[src/rtl/l15_arb_pkg.sv]
// Shared types for the L1.5 data RAM arbiter and its helpers.
// The localparams fix the default bank geometry; the RAM request struct
// is sized from them.
package l15_arb_pkg;

  localparam int unsigned L15_NB_RD_PORTS      = 4;
  localparam int unsigned L15_DATA_WIDTH       = 64;
  localparam int unsigned L15_ADDR_WIDTH       = 7;
  localparam int unsigned L15_BE_WIDTH         = L15_DATA_WIDTH / 8;
  localparam int unsigned L15_MAX_REFILL_BURST = 4;

  // Index width never collapses below one bit, even for a single reader.
  function automatic int unsigned idx_width(input int unsigned n);
    return (n > 1) ? $clog2(n) : 1;
  endfunction

  localparam int unsigned L15_RD_IDX_W = idx_width(L15_NB_RD_PORTS);

  typedef logic [L15_RD_IDX_W-1:0] rd_idx_t;

  typedef struct packed {
    logic                      req;
    logic                      write;
    logic [L15_ADDR_WIDTH-1:0] addr;
    logic [L15_DATA_WIDTH-1:0] wdata;
    logic [L15_BE_WIDTH-1:0]   be;
  } ram_req_t;

endpackage

[src/rtl/l15_rr_arbiter.sv]
// Purely combinational round-robin arbiter: the pointer names the
// highest-priority requester, priority then falls through ascending
// indices with wrap-around.
module l15_rr_arbiter #(
  parameter  int unsigned N     = 4,
  localparam int unsigned IDX_W = (N > 1) ? $clog2(N) : 1
) (
  input  logic [N-1:0]     i_req,
  input  logic [IDX_W-1:0] i_ptr,
  output logic [N-1:0]     o_gnt,
  output logic [IDX_W-1:0] o_idx,
  output logic             o_valid
);

  logic w_found;

  // Scan requesters starting at the pointer and pick the first one asserted.
  always_comb begin
    // NOTE: every output gets a default before the loop so no path leaves
    // a variable unassigned, which would otherwise infer a latch.
    o_gnt   = '0;
    o_idx   = '0;
    w_found = 1'b0;
    for (int unsigned i = 0; i < N; i++) begin
      if (!w_found && i_req[(32'(i_ptr) + i) % N]) begin
        w_found                      = 1'b1;
        o_gnt[(32'(i_ptr) + i) % N]  = 1'b1;
        o_idx                        = IDX_W'((32'(i_ptr) + i) % N);
      end
    end
    o_valid = w_found;
  end

endmodule

[src/rtl/l15_data_ram_arbiter.sv]
// Shares one single-port L1.5 data SCM bank between NB_RD_PORTS fetch
// readers and the AXI refill writer. One grant per cycle, decided
// combinationally; read data returns one cycle after the grant.
// Optional macro L15_REFILL_FAIRNESS_EN: after MAX_REFILL_BURST back-to-back
// refill grants with a reader waiting, one read slot is forced.
module l15_data_ram_arbiter
  import l15_arb_pkg::*;
#(
  parameter int unsigned NB_RD_PORTS      = L15_NB_RD_PORTS,
  parameter int unsigned DATA_WIDTH       = L15_DATA_WIDTH,
  parameter int unsigned ADDR_WIDTH       = L15_ADDR_WIDTH,
  parameter int unsigned BE_WIDTH         = DATA_WIDTH / 8,
  parameter int unsigned MAX_REFILL_BURST = L15_MAX_REFILL_BURST
) (
  input  logic                                  clk,
  input  logic                                  rst_n,
  // fetch readers
  input  logic [NB_RD_PORTS-1:0]                rd_req_i,
  input  logic [NB_RD_PORTS-1:0][ADDR_WIDTH-1:0] rd_addr_i,
  output logic [NB_RD_PORTS-1:0]                rd_gnt_o,
  output logic [NB_RD_PORTS-1:0]                rd_rvalid_o,
  output logic [DATA_WIDTH-1:0]                 rd_rdata_o,
  // refill writer
  input  logic                                  refill_req_i,
  input  logic [ADDR_WIDTH-1:0]                 refill_addr_i,
  input  logic [DATA_WIDTH-1:0]                 refill_wdata_i,
  input  logic [BE_WIDTH-1:0]                   refill_be_i,
  output logic                                  refill_gnt_o,
  // data bank
  output logic                                  ram_req_o,
  output logic                                  ram_write_o,
  output logic [ADDR_WIDTH-1:0]                 ram_addr_o,
  output logic [DATA_WIDTH-1:0]                 ram_wdata_o,
  output logic [BE_WIDTH-1:0]                   ram_be_o,
  input  logic [DATA_WIDTH-1:0]                 ram_rdata_i
);

  rd_idx_t                rr_q;
  rd_idx_t                w_rr_next;
  logic [NB_RD_PORTS-1:0] rvalid_q;
  logic [NB_RD_PORTS-1:0] w_rr_gnt;
  rd_idx_t                w_rr_idx;
  logic                   w_rr_valid;
  logic                   w_any_rd;
  logic                   w_refill_win;
  logic                   w_rd_win;
  ram_req_t               w_ram;

  assign w_any_rd = |rd_req_i;

  l15_rr_arbiter #(
    .N (NB_RD_PORTS)
  ) u_rr_arbiter (
    .i_req   (rd_req_i),
    .i_ptr   (rr_q),
    .o_gnt   (w_rr_gnt),
    .o_idx   (w_rr_idx),
    .o_valid (w_rr_valid)
  );

`ifdef L15_REFILL_FAIRNESS_EN
  localparam int unsigned BURST_W = $clog2(MAX_REFILL_BURST + 1);

  logic [BURST_W-1:0] burst_cnt_q;
  logic               w_burst_full;

  assign w_burst_full = w_any_rd && (burst_cnt_q == BURST_W'(MAX_REFILL_BURST));
  assign w_refill_win = refill_req_i && !w_burst_full;

  // Count the current run of refill grants that kept a reader waiting.
  always_ff @(posedge clk or negedge rst_n) begin
    if (!rst_n) begin
      burst_cnt_q <= '0;
    end else if (!w_any_rd || w_rd_win) begin
      burst_cnt_q <= '0;
    end else if (w_refill_win) begin
      burst_cnt_q <= burst_cnt_q + 1'b1;
    end
  end
`else
  // Refill has strict priority; readers may starve while it is held.
  assign w_refill_win = refill_req_i;
`endif

  assign w_rd_win     = w_rr_valid && !w_refill_win;
  assign rd_gnt_o     = w_rd_win ? w_rr_gnt : '0;
  assign refill_gnt_o = w_refill_win;

  // Drive the bank from whichever requester won; zeros when idle.
  always_comb begin
    w_ram = '0;
    if (w_refill_win) begin
      w_ram.req   = 1'b1;
      w_ram.write = 1'b1;
      w_ram.addr  = refill_addr_i;
      w_ram.wdata = refill_wdata_i;
      w_ram.be    = refill_be_i;
    end else if (w_rd_win) begin
      w_ram.req  = 1'b1;
      w_ram.addr = rd_addr_i[w_rr_idx];
      w_ram.be   = '1;
    end
  end

  assign ram_req_o   = w_ram.req;
  assign ram_write_o = w_ram.write;
  assign ram_addr_o  = w_ram.addr;
  assign ram_wdata_o = w_ram.wdata;
  assign ram_be_o    = w_ram.be;

  // Winner's successor becomes the new top-priority reader; wraps to 0.
  assign w_rr_next = (w_rr_idx == rd_idx_t'(NB_RD_PORTS - 1)) ? '0 : w_rr_idx + 1'b1;

  // Round-robin pointer and the one-cycle read-valid pipeline.
  always_ff @(posedge clk or negedge rst_n) begin
    if (!rst_n) begin
      rr_q     <= '0;
      rvalid_q <= '0;
    end else begin
      // NOTE: non-blocking assignments so every flop samples pre-edge values.
      rvalid_q <= rd_gnt_o;
      if (w_rd_win) begin
        rr_q <= w_rr_next;
      end
    end
  end

  assign rd_rvalid_o = rvalid_q;
  assign rd_rdata_o  = ram_rdata_i;

endmodule

[config.mk]
export PLATFORM = ihp-sg13g2
export DESIGN_NAME = l15_data_ram_arbiter
export DESIGN_NICKNAME = d
export VERILOG_FILES = /design/src/rtl/l15_arb_pkg.sv /design/src/rtl/l15_rr_arbiter.sv /design/src/rtl/l15_data_ram_arbiter.sv
export SDC_FILE = /design/constraint.sdc
export NUM_CORES = 1
export LEC_CHECK = 0
export BUFFER_PORTS_ARGS = -buffer_cell sg13g2_buf_2
export CAP_MARGIN = 40
export CORE_ASPECT_RATIO = 1.5
export CORE_MARGIN = 25
export CORE_UTILIZATION = 29
export CTS_CLUSTER_DIAMETER = 150
export CTS_CLUSTER_SIZE = 8
export DETAILED_ROUTE_END_ITERATION = 12
export PLACE_DENSITY = 0.82
export SYNTH_ARGS = -nofsm -noshare
export SYNTH_HDL_FRONTEND = slang
export SYNTH_SLANG_ARGS = --single-unit
[constraint.sdc]
create_clock -name clk -period 1.7 [get_ports clk]
set_clock_uncertainty 0.2 [all_clocks]
set_input_delay 0.34 -clock clk [delete_from_list [all_inputs] [get_ports clk]]
set_output_delay 0.34 -clock clk [all_outputs]
set_load 0.01 [all_outputs]
## Yosys cells after proc, flatten, opt, wreduce, memory -nomap -nowiden

Cells that the tools add are included.

- Add/subtract/negate cells: 4
- $lt $le $gt $ge: 9
- Equal/unequal tests: 1
- Muxes and demuxes: 40
- Bitwise logic cells: 3
- Reduce and logical (&&, ||, !) cells: 12

Operators with widths:

| kind | count |
|---|---|
| 2-to-1 mux 64 bit | 1 |
| 2-to-1 mux 7 bit | 3 |
| 2-to-1 mux 4 bit | 5 |
| 2-to-1 mux 8 bit | 2 |
| less-than comparator 2 x 3 -> 1 bit, second input constant | 5 |
| 2-to-1 mux 1 bit | 15 |
| binary-select mux 7 bit (select 2 bit) | 1 |
| OR 4 bit | 3 |
| 2-to-1 mux 2 bit | 5 |
| binary-select mux 1 bit (select 2 bit) | 4 |
| demux 1 bit (select 2 bit) | 4 |
| greater-or-equal comparator 2 x 1 -> 1 bit, second input constant | 4 |
| logical AND 1 bit | 8 |
| adder 2 x 1 -> 2 bit, second input constant | 2 |
| adder 2 bit, second input constant | 2 |
| logical NOT 1 bit | 4 |
| == test 2 bit, second input constant | 1 |

- Register bits: 6
- Input port bits: 178
- Output and inout port bits: 154
- Word-level logic and storage cells: 71

## Logic depth before layout (Yosys ltp)

- Word-level depth: 16
- Mapped depth: 8
- Mapped depth without buffers: 5

## Cells and area by module

Synthesis repeated with hierarchy kept, for this count alone.

- Cell total of the unflattened synthesis: 219
- Area total of the unflattened synthesis: 2465.8 um^2

By module, submodules not included:

| module | times used | cells an instance | area each (um^2) | seq. area each (um^2) |
|---|---|---|---|---|
| l15_data_ram_arbiter | 1 | 188 | 2162.8 | 293.9 |
| l15_rr_arbiter | 1 | 31 | 303.0 | 0.0 |

## Worst setup path after synthesis

No wires, ideal clock.

- Path type: input port to output port
- Start point: input rd_req_i[3]
- End point: output ram_addr_o[0]
- Arrival: 1.139 ns
- Required time: 1.160 ns
- Slack: 0.021 ns
- Stages on the path: 8
- Buffers on the path: 3
- Cell sequence: buf_8 mux2_1 o21ai_1 buf_4 or2_2 buf_8 nor3_2 or4_1

- Longest elaborated chain between the ends: 16
- Elaborated cells on any way between the ends: 27
- Those cells by class: mux (20); reduce/logical (7)

RTL lines:

| what | line | text |
|---|---|---|
| start: declaration | l15_data_ram_arbiter.sv:18 | `input logic [NB_RD_PORTS-1:0] rd_req_i,` |
| binary-select mux 1 bit (select 2 bit) | l15_rr_arbiter.sv:25 | `if (!w_found && i_req[(32'(i_ptr) + i) % N]) begin` |
| 2-to-1 mux 1 bit (implied by the code) | l15_rr_arbiter.sv:25 |  |
| 2-to-1 mux 1 bit | l15_rr_arbiter.sv:25 |  |
| logical NOT 1 bit | l15_rr_arbiter.sv:25 |  |
| logical AND 1 bit | l15_rr_arbiter.sv:25 |  |
| 2-to-1 mux 1 bit | l15_rr_arbiter.sv:25 |  |
| logical NOT 1 bit | l15_rr_arbiter.sv:25 |  |
| logical AND 1 bit | l15_rr_arbiter.sv:25 |  |
| 2-to-1 mux 1 bit | l15_rr_arbiter.sv:25 |  |
| logical NOT 1 bit | l15_rr_arbiter.sv:25 |  |
| logical AND 1 bit | l15_rr_arbiter.sv:25 |  |
| 2-to-1 mux 2 bit | l15_rr_arbiter.sv:25 |  |
| binary-select mux 7 bit (select 2 bit) | l15_data_ram_arbiter.sv:100 | `w_ram.addr = rd_addr_i[w_rr_idx];` |
| 2-to-1 mux 7 bit (implied by the code) | l15_data_ram_arbiter.sv:100 |  |
| 2-to-1 mux 7 bit (*) | l15_data_ram_arbiter.sv:98 | `end else if (w_rd_win) begin` |
| 2-to-1 mux 7 bit (*) | l15_data_ram_arbiter.sv:92 | `if (w_refill_win) begin` |
| end: declaration | l15_data_ram_arbiter.sv:32 | `output logic [ADDR_WIDTH-1:0] ram_addr_o,` |

Mark *: on every way between the ends. The rest lies on a longest branch, timed or not. The select of a mux whose other input is x is not followed.

## Worst setup path in the final report

- Start point: input rd_req_i[3]
- End point: output rd_gnt_o[0]

- Longest elaborated chain between the ends: 14
- Elaborated cells on any way between the ends: 27
- Those cells by class: mux (17); bitwise (3); reduce/logical (7)

RTL lines:

| what | line | text |
|---|---|---|
| binary-select mux 1 bit (select 2 bit) | l15_rr_arbiter.sv:25 |  |
| 2-to-1 mux 1 bit (implied by the code) | l15_rr_arbiter.sv:25 |  |
| 2-to-1 mux 1 bit | l15_rr_arbiter.sv:25 |  |
| logical NOT 1 bit | l15_rr_arbiter.sv:25 |  |
| logical AND 1 bit | l15_rr_arbiter.sv:25 |  |
| 2-to-1 mux 1 bit | l15_rr_arbiter.sv:25 |  |
| logical NOT 1 bit | l15_rr_arbiter.sv:25 |  |
| logical AND 1 bit | l15_rr_arbiter.sv:25 |  |
| 2-to-1 mux 1 bit | l15_rr_arbiter.sv:25 |  |
| logical NOT 1 bit | l15_rr_arbiter.sv:25 |  |
| logical AND 1 bit | l15_rr_arbiter.sv:25 |  |
| 2-to-1 mux 1 bit | l15_rr_arbiter.sv:25 |  |
| logical AND 1 bit | l15_data_ram_arbiter.sv:85 | `assign w_rd_win = w_rr_valid && !w_refill_win;` |
| 2-to-1 mux 4 bit (*) | l15_data_ram_arbiter.sv:86 | `assign rd_gnt_o = w_rd_win ? w_rr_gnt : '0;` |
| end: declaration | l15_data_ram_arbiter.sv:20 | `output logic [NB_RD_PORTS-1:0] rd_gnt_o,` |

Marks and branches as above.

==> impl_metrics.xml <==
<?xml version="1.0" encoding="UTF-8"?>
<metrics>
  <group name="status">
    <metric name="status" unit="">finished with violations</metric>
    <metric name="failed_checks" unit="">negative setup slack</metric>
  </group>
  <group name="die">
    <metric name="num_tap_cells" unit="">0</metric>
    <metric name="floorplan.rows" unit="">31</metric>
    <metric name="fp.dieH" unit="µm">169.7</metric>
    <metric name="design.die.area" unit="µm²">22020</metric>
    <metric name="die-width" unit="µm">129.8</metric>
    <metric name="initial_core_util" unit="">0.2983</metric>
    <metric name="boundaryPins" unit="">332</metric>
    <metric name="core" unit="µm²">9281</metric>
  </group>
  <group name="detailed_routing">
    <metric name="drt-total-wl" unit="µm">14720</metric>
    <metric name="drt-pass1-iter-count" unit="">4</metric>
    <metric name="vias" unit="">2423</metric>
    <metric name="detailed_route_iter0_violations" unit="">130</metric>
    <metric name="drt-vias-per-instance" unit="">5.302</metric>
    <metric name="wire_per_inst" unit="µm">32.22</metric>
    <metric name="drtAntennaViolNets" unit="">0</metric>
    <metric name="detail_route.drc_violations" unit="">0</metric>
  </group>
  <group name="cts">
    <metric name="cts_made_buffers" unit="">3</metric>
    <metric name="cts.root.buffer_cell" unit="">sg13g2_buf_4</metric>
    <metric name="clk_transition_reported_paths" unit="ns">0.03</metric>
    <metric name="cts.htree.levels" unit="">1</metric>
    <metric name="worstSkewPairLatency" unit="ns">0.16</metric>
    <metric name="cts-hold-fix-buffers" unit="">0</metric>
    <metric name="cts_sinks" unit="">6</metric>
    <metric name="clock_tree.buffer_depth" unit="">2</metric>
    <metric name="cts_tree" unit="">built</metric>
  </group>
  <group name="yosys">
    <metric name="synth_sequential_area_ratio" unit="">0.1062</metric>
    <metric name="yosys_warnings" unit="">1</metric>
    <metric name="netlist-cell-type-count" unit="">27</metric>
    <metric name="synth_cells" unit="">276</metric>
    <metric name="mappedNetlistNets" unit="">454</metric>
    <metric name="synth_top_cells_by_area" unit="">sg13g2_and2_1 22%, sg13g2_buf_1 20%, sg13g2_dfrbpq_1 11%, sg13g2_a21oi_1 5.2%, sg13g2_buf_8 5.1%</metric>
    <metric name="cell_area_after_technology_mapping" unit="µm²">2769</metric>
    <metric name="synth_top_area_share" unit="">0.2195</metric>
    <metric name="ys_ff_latch" unit="">6</metric>
    <metric name="postSynthAreaPerCell" unit="µm²">10.03</metric>
    <metric name="synth_top_cell_by_area" unit="">sg13g2_and2_1</metric>
  </group>
  <group name="sta">
    <metric name="finalCriticalPeriod" unit="ns">1.823</metric>
    <metric name="drv_fanout" unit="">0</metric>
    <metric name="max_slew.worst_pin.slew" unit="ns">0.1963</metric>
    <metric name="highest_achievable_clock_rate" unit="GHz">0.5486</metric>
    <metric name="grt_setup_unrepaired" unit="">true</metric>
    <metric name="count_of_endpoints_failing_setup_in_the_final_report" unit="">11</metric>
    <metric name="report.final.slew_viol_count" unit="">0</metric>
    <metric name="post_route_clock_period_utilization" unit="">1.072</metric>
    <metric name="post-route-worst-setup-slack" unit="ns">-0.1230</metric>
    <metric name="hold_violations" unit="">0</metric>
    <metric name="slew_headroom" unit="">0.9217</metric>
  </group>
  <group name="critical_path">
    <metric name="r2r-start" unit="">rr_q[0]</metric>
    <metric name="crit_path_top_delay_cell" unit="">sg13g2_buf_2</metric>
    <metric name="sort_of_element_at_the_end_of_the_critical_path" unit="">output pin</metric>
    <metric name="worst_ep_required_time" unit="ns">1.16</metric>
    <metric name="critPathArrivalTime" unit="ns">1.28</metric>
    <metric name="cp_slowest_stage_delay" unit="ns">0.12</metric>
    <metric name="crit_path_max_fanout" unit="">4</metric>
    <metric name="timing.setup.critical_path_class" unit="">primary input to output pin</metric>
    <metric name="timing.critical_path.mode_cell" unit="">sg13g2_buf_1</metric>
    <metric name="crit_path_cell_trace" unit="">buf_16, buf_16, or2_1, buf_1, buf_1, buf_1, buf_1, buf_1, a21oi_1, a21oi_1, nor3_2, buf_2</metric>
    <metric name="rrSetupSlack" unit="ns">0.39</metric>
    <metric name="cp-startpoint" unit="">rd_req_i[3]</metric>
    <metric name="timing.critical_path.from_type" unit="">primary input</metric>
  </group>
  <group name="finish">
    <metric name="final_cell_area" unit="µm²">4725</metric>
    <metric name="synthToLayoutAreaGrowth" unit="%">70.64</metric>
    <metric name="insertedDiodeCount" unit="">0</metric>
    <metric name="number_of_nets_in_the_finished_design" unit="">637</metric>
    <metric name="layout.core_utilization" unit="">0.5091</metric>
    <metric name="drive_gt1_frac" unit="">0.5558</metric>
  </group>
  <group name="placed_design">
    <metric name="post_placement_setup_slack" unit="ns">-0.1952</metric>
    <metric name="dpl-instance-area" unit="µm²">4336</metric>
    <metric name="place.detailed.hpwl" unit="µm">13280</metric>
    <metric name="gp_routability_congestion" unit="">0.5630</metric>
    <metric name="port_buffers" unit="">203</metric>
  </group>
  <group name="grt">
    <metric name="first_pass_grt_wire_length" unit="µm">20140</metric>
    <metric name="grt_max_degree" unit="">9</metric>
    <metric name="antenna_violations_before_repair" unit="">0</metric>
    <metric name="grt.total_usage" unit="">0.08584</metric>
    <metric name="globalRouteOverflowTotal" unit="">0</metric>
    <metric name="first_global_vias" unit="">2435</metric>
  </group>
  <group name="power">
    <metric name="max-vdd-ir-drop" unit="mV">2.790</metric>
    <metric name="total_leakage_power" unit="µW">0.3243</metric>
    <metric name="total_power" unit="µW">1012</metric>
    <metric name="p_per_area" unit="nW/µm²">214.2</metric>
  </group>
  <group name="worst_hold_path">
    <metric name="timing.hold.worst.class" unit="">primary input to asynchronous set/reset pin</metric>
  </group>
  <group name="flow_run">
    <metric name="cap_viol_max_count" unit="">0</metric>
  </group>
</metrics>
[cells in the mapped netlist]
cell type,count
sg13g2_nand2b_1,3
sg13g2_or2_2,1
sg13g2_nor2_1,2
sg13g2_or4_1,4
sg13g2_a21o_1,5
sg13g2_buf_2,1
sg13g2_o21ai_1,12
sg13g2_nand3_1,2
sg13g2_nor4_2,1
sg13g2_a21oi_2,1
sg13g2_a21oi_1,16
sg13g2_mux2_1,2
sg13g2_nand4_1,12
sg13g2_inv_1,18
sg13g2_buf_8,6
sg13g2_or2_1,2
sg13g2_nor2b_1,3
sg13g2_or3_1,7
sg13g2_and2_1,67
sg13g2_nor2_2,3
sg13g2_buf_4,2
sg13g2_buf_1,75
sg13g2_nand2_1,13
sg13g2_dfrbpq_1,6
sg13g2_nand3b_1,3
sg13g2_nor3_1,7
sg13g2_nor3_2,2
[report_power, final]
part	switching [µW]	internal, µW
logic	311	373
clock network	31.1	64.1
registers	10.8	222
total	353	659
[placed cells by master, fill, tap and decap left out, drive strengths merged, types with 2 or more instances in the layout]
master / instances
o21ai: 12
nor3: 9
nand4: 12
nand2b: 3
or3: 7
nand2: 13
a21oi: 17
inv: 18
buf: 265
a21o: 5
nand3: 2
dfrbpq: 6
or2: 3
mux2: 2
and2: 67
nor2b: 3
nor2: 5
or4: 4
nand3b: 3
[final cells by class]
| cell class | count | area (µm²) |
|---|---|---|
| fill | 575 | 4556 |
| timing repair buffer | 262 | 2558 |
| multi-input combinational | 168 | 1727 |
| sequential | 6 | 297.6 |
| inverter | 18 | 97.98 |
| clock buffer | 3 | 43.55 |
[worst paths after layout]
kind	to	depth (start not counted)
max	rd_gnt_o[0]	12
min	rr_q[1]	1
max reg2reg	rr_q[1]	7
min reg2reg	rr_q[0]	3
max in group asynchronous	rd_rvalid_o[3]	1
min in group clk	rr_q[0]	3
[critical path, delay by kind of cell]
kind / cells / cell delay (ns)
and+or+nand+nor: 2 / 0.22
AOI/OAI and AO/OA: 2 / 0.13
buffers and inverters: 8 / 0.59
[per-layer routing]
metal   routed length (µm)  GRT usage
Metal5                  64   0.001440
Metal4                 829    0.01445
Metal3                4960     0.1032
Metal2                8868     0.2446
[sequential cells by signal, indices dropped and copies added, names as in the netlist]
| signal | flops |
|---|---|
| rr_q | 2 |
| rd_rvalid_o | 4 |
[cells by family (layout without fill, tap and decap cells)]
| family | Yosys count | after routing | share of synthesized area |
|---|---|---|---|
| buffers and inverters | 102 | 283 | 0.2969 |
| muxes | 2 | 2 | 0.01311 |
| AOI/OAI and AO/OA | 34 | 34 | 0.1199 |
| and+or+nand+nor | 132 | 132 | 0.4640 |
| DFF | 6 | 6 | 0.1062 |
[stage by stage]
| step | hold WS [ns] | setup TNS, ns | std cells |
|---|---|---|---|
| after floorplan | 0.1868 | 0 | 276 |
| after global placement | 0.2510 | -1.717 | 445 |
| after detailed placement | 0.2660 | -2.189 | 445 |
| after CTS | 0.2046 | -0.7932 | 456 |
| after global routing | 0.2059 | -2.087 | 457 |
| final | 0.2087 | -0.9966 | 457 |
[repair_timing]
action	CTS	global route
hold endpoints to repair	0	0
setup buffers	8	2
setup endpoints to repair	17	27
pin swaps	12	18
resized for setup	16	24
(Power assumes the default switching activity.)
